**config.mk**
```make
export PLATFORM = asap7
export DESIGN_NAME = host_cmd_master
export DESIGN_NICKNAME = d
export VERILOG_FILES = /design/src/rtl/host_cmd_pkg.sv /design/src/rtl/rsp_timer.sv /design/src/rtl/host_cmd_master.sv
export SDC_FILE = /design/constraint.sdc
export NUM_CORES = 1
export LEC_CHECK = 0
export ABC_CLOCK_PERIOD_IN_PS = 270
export BUFFER_PORTS_ARGS = -buffer_cell BUFx2_ASAP7_75t_R
export CAP_MARGIN = 20
export CORE_UTILIZATION = 36
export CORNER = BC
export CTS_CLUSTER_DIAMETER = 30
export DETAILED_ROUTE_END_ITERATION = 12
export SLEW_MARGIN = 5
export SYNTH_ARGS = -nofsm -noshare
export SYNTH_HDL_FRONTEND = slang
export SYNTH_SLANG_ARGS = --single-unit
```
**constraint.sdc**
```tcl
# times in ps, capacitances in fF
create_clock -name clk -period 270 [get_ports clk]
set_input_delay 81 -clock clk [delete_from_list [all_inputs] [get_ports clk]]
set_output_delay 81 -clock clk [all_outputs]
set_load 5 [all_outputs]
```
**src/rtl/host_cmd_pkg.sv**
```systemverilog
// Shared constants and types for the host command master: frame opcodes, command
// encodings, frame lengths and the sequencer state enum.
package host_cmd_pkg;

  localparam logic [7:0] OpWrite  = 8'hAA;
  localparam logic [7:0] OpRead   = 8'hBB;
  localparam logic [7:0] OpAluOp  = 8'hCC;
  localparam logic [7:0] OpAluNop = 8'hDD;

  typedef enum logic [1:0] {
    CmdWrite  = 2'd0,
    CmdRead   = 2'd1,
    CmdAluOp  = 2'd2,
    CmdAluNop = 2'd3
  } cmd_type_e;

  localparam int unsigned LenWrite  = 3;
  localparam int unsigned LenRead   = 2;
  localparam int unsigned LenAluOp  = 4;
  localparam int unsigned LenAluNop = 2;

  typedef enum logic [2:0] {
    StIdle,
    StSend,
    StWaitHi,
    StWaitLo,
    StResp,
    StDone
  } state_e;

  // Index of the final byte of a frame for the given command.
  function automatic logic [1:0] frame_last(input cmd_type_e t);
    logic [1:0] last;
    unique case (t)
      CmdWrite:  last = 2'(LenWrite - 1);
      CmdRead:   last = 2'(LenRead - 1);
      CmdAluOp:  last = 2'(LenAluOp - 1);
      default:   last = 2'(LenAluNop - 1);
    endcase
    return last;
  endfunction

endpackage

```
**src/rtl/rsp_timer.sv**
```systemverilog
// Response timeout counter: counts enabled cycles, saturates, and flags when the
// count equals a nonzero limit.
module rsp_timer #(
  parameter int unsigned TMO_WD = 16
) (
  input  logic              clk,
  input  logic              rst,
  input  logic              clear,
  input  logic              en,
  input  logic [TMO_WD-1:0] limit,
  output logic              hit
);

  logic [TMO_WD-1:0] count_q;

  always_ff @(posedge clk) begin
    if (rst || clear) begin
      count_q <= '0;
    end else if (en && (count_q != '1)) begin
      count_q <= count_q + 1'b1;
    end
  end

  assign hit = (limit != '0) && (count_q == limit);

endmodule

```
**src/rtl/host_cmd_master.sv**
```systemverilog
// Serialises host commands into UART byte frames and gathers the reply bytes.
// Define HOST_CMD_TIMEOUT_EN to enable the response timeout (rsp_timer).
module host_cmd_master
  import host_cmd_pkg::*;
#(
  parameter int unsigned DATA_WIDTH = 8,
  parameter int unsigned TMO_WD     = 16
) (
  input  logic                    clk,
  input  logic                    RST,
  input  logic                    cmd_valid,
  output logic                    cmd_ready,
  input  logic [1:0]              cmd_type,
  input  logic [3:0]              cmd_addr,
  input  logic [DATA_WIDTH-1:0]   cmd_data,
  input  logic [DATA_WIDTH-1:0]   cmd_op_a,
  input  logic [DATA_WIDTH-1:0]   cmd_op_b,
  input  logic [3:0]              cmd_fun,
  output logic [DATA_WIDTH-1:0]   tx_data,
  output logic                    tx_valid,
  input  logic                    tx_busy,
  input  logic [DATA_WIDTH-1:0]   rx_data,
  input  logic                    rx_valid,
  output logic [2*DATA_WIDTH-1:0] rsp_data,
  output logic                    rsp_valid,
  output logic                    rsp_timeout,
  output logic                    busy,
  input  logic [TMO_WD-1:0]       timeout_limit
);

  state_e                  state_q, state_d;
  cmd_type_e               type_q;
  logic [3:0]              addr_q, fun_q;
  logic [DATA_WIDTH-1:0]   data_q, op_a_q, op_b_q;
  logic [1:0]              idx_q, idx_d;
  logic                    rx_hi_q, rx_hi_d;
  logic [2*DATA_WIDTH-1:0] rsp_data_q, rsp_data_d;
  logic [DATA_WIDTH-1:0]   cur_byte;
  logic                    accept, last_byte, tmo_hit;

  assign cmd_ready = (state_q == StIdle);
  assign busy      = ~cmd_ready;
  assign accept    = cmd_valid && cmd_ready;
  assign last_byte = (idx_q == frame_last(type_q));
  assign rsp_data  = rsp_data_q;
  assign tx_data   = tx_valid ? cur_byte : '0;

  always_comb begin
    cur_byte = '0;
    unique case (type_q)
      CmdWrite: begin
        unique case (idx_q)
          2'd0:    cur_byte = DATA_WIDTH'(OpWrite);
          2'd1:    cur_byte = DATA_WIDTH'(addr_q);
          default: cur_byte = data_q;
        endcase
      end
      CmdRead:  cur_byte = (idx_q == 2'd0) ? DATA_WIDTH'(OpRead) : DATA_WIDTH'(addr_q);
      CmdAluOp: begin
        unique case (idx_q)
          2'd0:    cur_byte = DATA_WIDTH'(OpAluOp);
          2'd1:    cur_byte = op_a_q;
          2'd2:    cur_byte = op_b_q;
          default: cur_byte = DATA_WIDTH'(fun_q);
        endcase
      end
      default:  cur_byte = (idx_q == 2'd0) ? DATA_WIDTH'(OpAluNop) : DATA_WIDTH'(fun_q);
    endcase
  end

`ifdef HOST_CMD_TIMEOUT_EN
  rsp_timer #(
    .TMO_WD(TMO_WD)
  ) u_rsp_timer (
    .clk  (clk),
    .rst  (RST),
    .clear((state_q != StResp) || rx_valid),
    .en   (state_q == StResp),
    .limit(timeout_limit),
    .hit  (tmo_hit)
  );
`else
  logic unused_timeout_limit;
  assign unused_timeout_limit = ^timeout_limit;
  assign tmo_hit = 1'b0;
`endif

  always_comb begin
    state_d     = state_q;
    idx_d       = idx_q;
    rx_hi_d     = rx_hi_q;
    rsp_data_d  = rsp_data_q;
    tx_valid    = 1'b0;
    rsp_valid   = 1'b0;
    rsp_timeout = 1'b0;
    unique case (state_q)
      StIdle: begin
        if (cmd_valid) begin
          state_d    = StSend;
          idx_d      = 2'd0;
          rx_hi_d    = 1'b0;
          rsp_data_d = '0;
        end
      end
      StSend: begin
        if (!tx_busy) begin
          tx_valid = 1'b1;
          state_d  = StWaitHi;
        end
      end
      StWaitHi: begin
        if (tx_busy) state_d = StWaitLo;
      end
      StWaitLo: begin
        if (!tx_busy) begin
          if (last_byte) begin
            state_d = (type_q == CmdWrite) ? StDone : StResp;
          end else begin
            idx_d   = idx_q + 2'd1;
            state_d = StSend;
          end
        end
      end
      StResp: begin
        // A reply byte on the timeout cycle takes priority over the timeout.
        if (rx_valid) begin
          if (rx_hi_q) rsp_data_d[DATA_WIDTH +: DATA_WIDTH] = rx_data;
          else         rsp_data_d[DATA_WIDTH-1:0]           = rx_data;
          rx_hi_d = 1'b1;
          if ((type_q == CmdRead) || rx_hi_q) state_d = StDone;
        end else if (tmo_hit) begin
          rsp_timeout = 1'b1;
          state_d     = StIdle;
        end
      end
      StDone: begin
        rsp_valid = 1'b1;
        state_d   = StIdle;
      end
      default: state_d = StIdle;
    endcase
  end

  always_ff @(posedge clk) begin
    if (RST) begin
      state_q    <= StIdle;
      type_q     <= CmdWrite;
      addr_q     <= '0;
      fun_q      <= '0;
      data_q     <= '0;
      op_a_q     <= '0;
      op_b_q     <= '0;
      idx_q      <= '0;
      rx_hi_q    <= 1'b0;
      rsp_data_q <= '0;
    end else begin
      state_q    <= state_d;
      idx_q      <= idx_d;
      rx_hi_q    <= rx_hi_d;
      rsp_data_q <= rsp_data_d;
      if (accept) begin
        type_q <= cmd_type_e'(cmd_type);
        addr_q <= cmd_addr;
        fun_q  <= cmd_fun;
        data_q <= cmd_data;
        op_a_q <= cmd_op_a;
        op_b_q <= cmd_op_b;
      end
    end
  end

endmodule

```
==> results of run 1 <==
state kept, by name, summed over array words and instances (netlist names):
signal and flops:
state_q 3, addr_q 4, rx_hi_q 1, data_q 8, fun_q 4, idx_q 2
op_b_q 8, op_a_q 8, type_q 2, rsp_data 16
repair_timing:
item	in CTS	in global routing
gates resized for setup	26	6
pin swaps	14	5
setup endpoints to repair	8	9
setup buffers	5	4
stage by stage:
stage / cells / instance area [sq um] / util / worst slack, ps / hold slack (ps)
2_1_floorplan: 328 / 42.0 / - / 9.00 / 49.0
3_3_place_gp: 470 / 49.1 / 0.434 / -2.51 / 50.5
3_5_place_dp: 470 / 49.1 / 0.434 / -0.495 / 50.9
4_1_cts: 483 / 51.7 / 0.457 / -24.2 / 43.8
5_1_grt: 487 / 52.3 / 0.462 / -28.8 / 43.4
6_report: 487 / 52.3 / 0.462 / -23.5 / 44.9
cells by family after synthesis:
family / count (synthesis) / share of synthesized area
compound gates: 106 / 0.300
xor+xnor: 1 / 0.00382
buf+inv: 62 / 0.0888
flops: 56 / 0.388
other cells: 1 / 0.00104
simple gates: 102 / 0.217
cell type report:
class	instances	area [sq um]
clock buffer	6	0.948
clock inverter	2	0.452
fill	602	60.9
inverter	37	1.71
multi-input combinational	209	22.3
sequential	56	16.3
tap	78	2.27
tie	1	0.0437
timing repair buffer	98	8.22
cells in the final DEF, fill, tap and decap left out, types with 4 or more instances in the layout:
cell / instances
DFFHQNx1: 55
INVx1: 32
AO221x1: 4
OR3x1: 11
OAI21x1: 4
AND2x2: 8
OA222x2: 4
OA21x2: 6
AO32x1: 4
BUFx4: 5
BUFx2: 66
AOI21x1: 5
INVx2: 4
NOR2x1: 8
AO21x1: 14
BUFx3: 21
NAND2x1: 58
OA211x2: 55
NAND2x2: 5
AND3x1: 4
BUFx6f: 10
final timing paths:
kind	depth (start not counted)	slack, ps	to
hold / removal	2	45	rx_hi_q
setup / recovery	7	-23	tx_data[6]
hold reg to reg	2	52	rsp_data[15]
setup reg to reg	6	31	rsp_data[2]
where the power goes:
group / internal [W] / switching (W)
combinational: 0.000358 / 0.000437
clock: 0.000102 / 0.000118
sequential: 0.000502 / 0.0000610
total: 0.000962 / 0.000615
layer usage:
metal / GRT usage / routed length [um] / vias up
M4: 0.0372 / 106 / 39
M2: 0.168 / 394 / 1691
M5: 0.0276 / 40 / 0
M3: 0.116 / 387 / 190
M1: - / - / 1304
M7: 0 / 0 / -
M6: 0 / 0 / 0
==> results.py, run 1 <==
metrics = {
    "drt": {
        "wl_per_cell_um": 1.91,
        "ant_nets": 0,
        "vias": 3224,
        "drc_errors": 0,
        "totalWireLength_um": 929,
        "drt_iter0_drc": 123,
        "viasPerCell": 6.62,
        "drt_pass1_iterations": 3,
    },
    "logic_synthesis": {
        "synthCells": 328,
        "ys_ff_latch": 56,
        "yosysWarnings": 1,
        "synth_nets": 391,
        "async_flop_share": 0,
        "synth_area_leaders": "DFFHQNx1 39%, OA211x2 15%, NAND2x1 13%, INVx1 3.9%, BUFx2 3.3%",
        "synth_commonest_cells": "61 x NAND2x1, 56 x DFFHQNx1, 55 x OA211x2",
        "synth_ff_type": "DFFHQNx1",
        "synth.distinct_cells": 33,
        "synth_area_per_cell_sq_um": 0.128,
        "yosysMostFrequentCell": "NAND2x1",
        "synth_area_sq_um": 42.0,
        "yosysTopAreaCellShare": 0.388,
        "yosysTopAreaCell": "DFFHQNx1",
        "yosysSeqAreaShare": 0.388,
    },
    "layout": {
        "synthToLayoutAreaGrowth_pct": 24.3,
        "num_antenna_cells": 0,
        "drive_gt1_frac": 0.487,
        "fin_nets": 471,
    },
    "die": {
        "start_util": 0.371,
        "rows": 39,
        "io_pins": 92,
        "die_height_um": 12.8,
        "core_sq_um": 113,
        "fp.dieArea_sq_um": 164,
        "fp.dieW_um": 12.8,
    },
    "critical_path": {
        "cp_max_fo": 5,
        "cp_top_family": "flip-flops",
        "cp-startpoint": "idx_q[1]",
        "worstSetupStartpointType": "flop",
        "required_ps": 189,
        "r2r_start": "state_q[1]",
        "path_cells": "INVx2 > BUFx6f > OR3x1 > OA21x2 > OA222x2 > NOR2x1 > BUFx3",
        "crit_buf_inv": 3,
        "worstPathArrival_ps": 213,
        "slowest_stage": "DFFHQNx1",
        "crit_path_end_kind": "output pin",
        "critPathMaxStageDelay_ps": 51,
        "path_class": "flop to output pin",
    },
    "grt": {
        "grt-ovfl-total": 0,
        "grt_max_degree": 43,
        "grt_pass1_wl_mm": 1.46,
        "grt_pass1_vias": 3000,
        "track_usage": 0.0702,
    },
    "flow_run": {
        "max-cap-violations": 0,
    },
    "sta": {
        "fin_worst_skew_ps": 2.71,
        "max_slew_margin": 0.684,
        "setup_slack_ps": -23.5,
        "tightest_slew_ps": 101,
        "fin_tns_setup_ps": -131,
        "fmax_ghz": 3.41,
        "finalSetupViolations": 8,
        "hold_viol": 0,
        "rsz0062_at_grt": "true",
        "period_needed_ps": 293,
        "drv_slew": 0,
        "timing.final.crit_share": 1.09,
    },
    "clocking": {
        "cts.clk_slew.worst_paths_ps": 25,
        "clock_latency_ps": 46,
        "cts_tree": "built",
        "clk_root_buffer_cell": "BUFx4",
        "clock_sinks": 56,
        "cts_buffers": 5,
        "htreeDepth": 2,
        "hold_buffers": 0,
        "cts_buffer_depth": 2,
    },
    "placement": {
        "hpwl_um": 687,
        "portBuffers": 74,
        "gp_congestion": 0.558,
    },
    "power_and_ir_drop": {
        "power_leakage_nw": 33.9,
        "power_density_nw_per_um2": 30200,
        "total_power_w": 0.00158,
        "ir_worst_vdd_mv": 7.46,
    },
    "hold_path": {
        "hold_start": "RST",
        "hold_path.class": "primary input to flop",
    },
    "status": {
        "status": "finished, violations left",
        "violations": "negative setup slack",
    },
}
Note: power is estimated with default switching activity, not from simulation.
==> run 2, diff against run 1 <==
--- a/config.mk
+++ b/config.mk
@@ -6,5 +6,5 @@
 export NUM_CORES = 1
 export LEC_CHECK = 0
-export ABC_CLOCK_PERIOD_IN_PS = 270
+export ABC_CLOCK_PERIOD_IN_PS = 250
 export BUFFER_PORTS_ARGS = -buffer_cell BUFx2_ASAP7_75t_R
 export CAP_MARGIN = 20
==> constraint.sdc (replaced) <==
# times in ps, capacitances in fF
create_clock -name clk -period 250 [get_ports clk]
set_input_delay 12.5 -clock clk [delete_from_list [all_inputs] [get_ports clk]]
set_output_delay 12.5 -clock clk [all_outputs]
set_load 5 [all_outputs]
==> results.py, run 2 (same netlist as run 1, synthesis figures left out) <==
metrics = {
    "die": {
        "fp.dieArea_sq_um": 164,
        "core_sq_um": 113,
        "rows": 39,
        "io_pins": 92,
        "die_height_um": 12.8,
        "start_util": 0.371,
        "fp.dieW_um": 12.8,
    },
    "layout": {
        "final_cell_mix": "145 x BUFx2, 61 x NAND2x1, 55 x OA211x2, 52 x DFFHQNx1, 35 x INVx1",
        "fin_nets": 531,
        "largest_reg_flops": 16,
        "drive_gt1_frac": 0.547,
        "nFillCells": 631,
        "final_cell_area_sq_um": 55.1,
        "final_common_cell": "BUFx2",
        "synthToLayoutAreaGrowth_pct": 31.1,
        "num_antenna_cells": 0,
        "fin_util": 0.487,
    },
    "power_and_ir_drop": {
        "power_leakage_nw": 34.0,
        "power_density_nw_per_um2": 30600,
        "p_sw_w": 0.000651,
        "clockPowerShare": 0.131,
        "ir_worst_vdd_mv": 9.43,
        "p_comb_frac": 0.501,
        "swShare": 0.385,
        "p_int_w": 0.00104,
        "power_frac_seq": 0.368,
    },
    "sta": {
        "timing.hold.ws_ps": 2.53,
        "period_needed_ps": 242,
        "tightest_slew_ps": 99.0,
        "drv_slew": 0,
        "fin_tns_setup_ps": 0,
        "timing.final.crit_share": 0.968,
        "fmax_ghz": 4.13,
        "fin_worst_skew_ps": 2.11,
        "rsz0062_at_grt": "false",
        "max_slew_margin": 0.690,
        "hold_viol": 0,
        "finalSetupViolations": 0,
    },
    "drt": {
        "wl_per_cell_um": 1.72,
        "ant_nets": 0,
        "viasPerCell": 6.28,
        "drc_errors": 0,
        "totalWireLength_um": 939,
        "drt_iter0_drc": 120,
        "drt_pass1_iterations": 3,
        "vias": 3431,
    },
    "placement": {
        "gp_congestion": 0.548,
        "hpwl_um": 684,
        "post_dp_cell_area_sq_um": 48.4,
        "portBuffers": 74,
    },
    "grt": {
        "grt_pass1_vias": 3372,
        "grt_pass1_wl_mm": 1.54,
        "grt-ovfl-total": 0,
        "track_usage": 0.0719,
        "grt_max_degree": 63,
    },
    "hold_path": {
        "hold_start": "rx_data[2]",
        "whs_path_depth": 4,
        "hold_path.class": "primary input to flop",
        "hold_end": "rsp_data[10]",
    },
    "clocking": {
        "clock_latency_ps": 45,
        "cts.clk_slew.worst_paths_ps": 24,
        "htreeDepth": 2,
        "cts_tree": "built",
        "cts_buffer_depth": 2,
        "cts_buffers": 5,
        "clk_root_buffer_cell": "BUFx4",
        "clock_sinks": 56,
    },
    "critical_path": {
        "cp_top_family": "flip-flops",
        "path_class": "flop to output pin",
        "r2r_slack_ps": 26,
        "slowest_stage": "DFFHQNx2",
        "crit_path_end_kind": "output pin",
        "critPathMaxStageDelay_ps": 54,
        "crit_buf_inv": 2,
        "worstPathArrival_ps": 229,
        "r2r_end": "addr_q[0]",
        "r2r_cells": 6,
        "r2r_start": "state_q[2]",
        "cp_max_fo": 8,
        "path_cells": "INVx1 > OR4x2 > AO221x1 > AOI211x1 > BUFx2",
        "required_ps": 238,
        "cp-startpoint": "state_q[2]",
        "worstSetupStartpointType": "flop",
    },
    "status": {
        "status": "finished, final reports clean",
    },
    "flow_run": {
        "max-cap-violations": 0,
    },
}
[run 2: changes by cell type in the layout (fill, tap and decap cells not counted), moves of 2 or more]
cell / change
BUFx2: +79
BUFx3: -9
BUFx6f: -9
DFFHQNx1: -3
DFFHQNx2: +3
INVx1: +3
NAND2x1: +3
NAND2x2: -3
INVx2: -2
[run 2: cell type report]
cell class | count | area [sq um] | area share
clock buffer | 6 | 0.948 | 0.0172
clock inverter | 1 | 0.117 | 0.00212
inverter | 37 | 1.65 | 0.0299
multi-input combinational | 209 | 21.9 | 0.398
sequential | 56 | 16.4 | 0.297
tap | 78 | 2.27 | 0.0413
tie | 1 | 0.0437 | 0.000793
timing repair buffer | 158 | 11.8 | 0.213
[run 2: metal layers]
layer	global-route usage	wire length, um	share of wire
M7	0	0	0
M6	0	0	0
M5	0.0221	37	0.039
M4	0.0369	104	0.11
M3	0.127	406	0.43
M2	0.168	390	0.42
[run 2: tightest hold or removal path, delay by kind of cell]
family          cells  cell delay (ps)
compound gates      1               23
simple gates        2               15
buf+inv             1               11
[run 2: power groups by stage]
stage | clock network, W | logic, W | registers [W]
after global routing | 0.000233 | 0.000890 | 0.000629
after floorplan | 0 | 0.000724 | 0.000609
final | 0.000221 | 0.000847 | 0.000621
after CTS | 0.000226 | 0.000836 | 0.000626
after global placement | 0 | 0.000805 | 0.000640
after detailed placement | 0 | 0.000807 | 0.000639
[run 2: how the worst max path moves through the flow]
| stage | to | slack [ps] | depth (start not counted) |
|---|---|---|---|
| 2_1_floorplan | rsp_data[14] | 57 | 8 |
| 3_3_place_gp | rsp_data[5] | 30 | 4 |
| 3_5_place_dp | rsp_data[13] | 32 | 4 |
| 4_1_cts | tx_data[0] | 2 | 6 |
| 5_1_grt | tx_data[1] | 0.07 | 5 |
| 6_report | tx_data[1] | 8 | 5 |
[run 2: repair_timing]
| action | CTS | global route |
|---|---|---|
| pin swaps | 0 | 1 |
| resized for setup | 3 | 4 |
| setup buffers | 0 | 4 |
| endpoints found under the setup margin | 3 | 5 |
| hold endpoints to repair | 37 | 0 |
| hold buffers | 71 | 0 |
[run 2: through the flow]
step | instances | setup slack (ps) | total power, W
CTS | 542 | 1.62 | 0.00169
finish | 546 | 8.06 | 0.00169
global placement | 464 | 30.3 | 0.00145
global route | 546 | 0.0736 | 0.00175
detailed placement | 464 | 31.6 | 0.00145
floorplan | 328 | 57.0 | 0.00133
==> run 3, diff against run 2 <==
==> constraint.sdc (replaced) <==
# times in ps, capacitances in fF
create_clock -name clk -period 250 [get_ports clk]
set_input_delay 12.5 -clock clk [delete_from_list [all_inputs] [get_ports clk]]
set_output_delay 12.5 -clock clk [all_outputs]
set_load 1 [all_outputs]
==> results.py, run 3 (same netlist as run 1, synthesis figures left out) <==
metrics = {
    "status": {
        "status": "finished, final reports clean",
    },
    "critical_path": {
        "r2r_start": "state_q[0]",
        "cp_top_family": "flip-flops",
        "crit_path_end_kind": "output pin",
        "slowest_stage": "DFFHQNx2",
        "path_cells": "INVx1 > OR4x2 > AO221x1 > AOI211x1 > BUFx2",
        "critPathMaxStageDelay_ps": 55,
        "path_class": "flop to output pin",
        "cp_max_fo": 9,
        "worstPathArrival_ps": 227,
        "r2r_cells": 5,
        "r2r_slack_ps": 16,
        "r2r_end": "fun_q[0]",
        "worstSetupStartpointType": "flop",
        "required_ps": 238,
        "crit_buf_inv": 2,
    },
    "clocking": {
        "cts_buffers": 5,
        "cts_buffer_depth": 2,
        "clk_root_buffer_cell": "BUFx4",
        "clock_sinks": 56,
        "htreeDepth": 2,
        "cts.clk_slew.worst_paths_ps": 24,
        "cts_tree": "built",
        "clock_latency_ps": 45,
    },
    "grt": {
        "grt-ovfl-total": 0,
        "grt_pass1_wl_mm": 1.52,
        "track_usage": 0.0713,
        "grt_max_degree": 63,
        "grt_pass1_vias": 3362,
    },
    "placement": {
        "gp_congestion": 0.560,
        "hpwl_um": 670,
        "portBuffers": 74,
    },
    "layout": {
        "final_common_cell": "BUFx2",
        "largest_reg_flops": 16,
        "multi_input_area_sq_um": 21.9,
        "fin_nets": 530,
        "synthToLayoutAreaGrowth_pct": 31.0,
        "num_antenna_cells": 0,
        "seq_area_sq_um": 16.4,
        "final_cell_mix": "146 x BUFx2, 61 x NAND2x1, 55 x OA211x2, 53 x DFFHQNx1, 36 x INVx1",
        "fin_util": 0.487,
        "nFillCells": 612,
        "drive_gt1_frac": 0.543,
    },
    "drt": {
        "wl_per_cell_um": 1.70,
        "drt_iter0_drc": 81,
        "viasPerCell": 6.31,
        "ant_nets": 0,
        "drt_pass1_iterations": 4,
        "vias": 3447,
        "drc_errors": 0,
        "totalWireLength_um": 930,
    },
    "sta": {
        "finalSetupViolations": 0,
        "tightest_slew_ps": 133,
        "rsz0062_at_grt": "false",
        "fmax_ghz": 4.18,
        "max_slew_margin": 0.583,
        "hold_viol": 0,
        "timing.final.crit_share": 0.957,
        "fin_worst_skew_ps": 2.77,
        "period_needed_ps": 239,
        "timing.hold.ws_ps": 2.64,
        "fin_tns_setup_ps": 0,
        "drv_slew": 0,
    },
    "power_and_ir_drop": {
        "power_density_nw_per_um2": 28500,
        "power_leakage_nw": 33.8,
        "ir_worst_vdd_mv": 8.38,
        "total_power_w": 0.00157,
    },
    "die": {
        "core_sq_um": 113,
        "start_util": 0.371,
        "rows": 39,
        "die_height_um": 12.8,
        "fp.dieW_um": 12.8,
        "io_pins": 92,
        "fp.dieArea_sq_um": 164,
    },
    "flow_run": {
        "max-cap-violations": 0,
    },
    "hold_path": {
        "whs_path_depth": 4,
        "hold_end": "rsp_data[2]",
        "hold_path.class": "primary input to flop",
        "hold_start": "rx_data[2]",
    },
}
## run 3: cell types whose count changed in the layout (fill, tap and decap cells not counted), sizes merged
cell	previous run	this run
CKINVDC	0	1
INV	38	37
## run 3: final cells by class
| type | count | area share |
|---|---|---|
| Clock buffer | 7 | 0.0148 |
| Timing Repair Buffer | 157 | 0.212 |
| Sequential cell | 56 | 0.297 |
| Inverter | 37 | 0.0296 |
| Tap cell | 78 | 0.0413 |
| Multi-Input combinational cell | 209 | 0.398 |
| Clock inverter | 1 | 0.00582 |
| Tie cell | 1 | 0.000794 |
## run 3: worst max-delay path by stage
stage                     startpoint            to  slack, ps  depth (start not counted)
after floorplan           state_q[0]  rsp_data[14]         57                          8
after global placement    state_q[2]   rsp_data[5]         37                          4
after detailed placement  state_q[2]  rsp_data[12]         37                          4
after global routing      state_q[2]    tx_data[1]          2                          5
after CTS                 state_q[2]    tx_data[1]          4                          5
final                     state_q[2]    tx_data[1]         11                          5
## run 3: routing by layer
metal / wire, um / vias to the layer above / global-route usage
M2: 387 / 1790 / 0.166
M7: 0 / - / 0
M1: - / 1422 / -
M4: 95 / 44 / 0.0323
M5: 39 / 0 / 0.0248
M3: 407 / 191 / 0.128
M6: 0 / 0 / 0
## run 3: report_power, final
group          leakage (nW)  internal (W)  switching, W
logic                  23.9      0.000386      0.000364
registers              9.19      0.000542     0.0000814
clock network         0.746     0.0000846      0.000114
total                  33.8       0.00101      0.000560
## run 3: stage by stage
| step | instances | cell area, sq um | setup slack (ps) |
|---|---|---|---|
| after global placement | 464 | 48.4 | 36.6 |
| after detailed placement | 464 | 48.4 | 37.0 |
| final | 546 | 55.1 | 10.8 |
| after floorplan | 328 | 42.0 | 57.0 |
| after CTS | 543 | 54.8 | 4.08 |
| after global routing | 546 | 55.1 | 1.99 |
## run 3: what timing repair did
item | 4_1_cts | 5_1_grt
pin swaps | 0 | 0
hold buffers | 71 | 0
resized for setup | 3 | 2
endpoints found under the setup margin | 3 | 2
setup buffers | 0 | 3
hold endpoints to repair | 36 | 0
## run 3: tightest hold or removal path, stage by stage
cell     delay [ps]
BUFx2            11
NAND2x1          10
NAND2x1           6
OA211x2          23
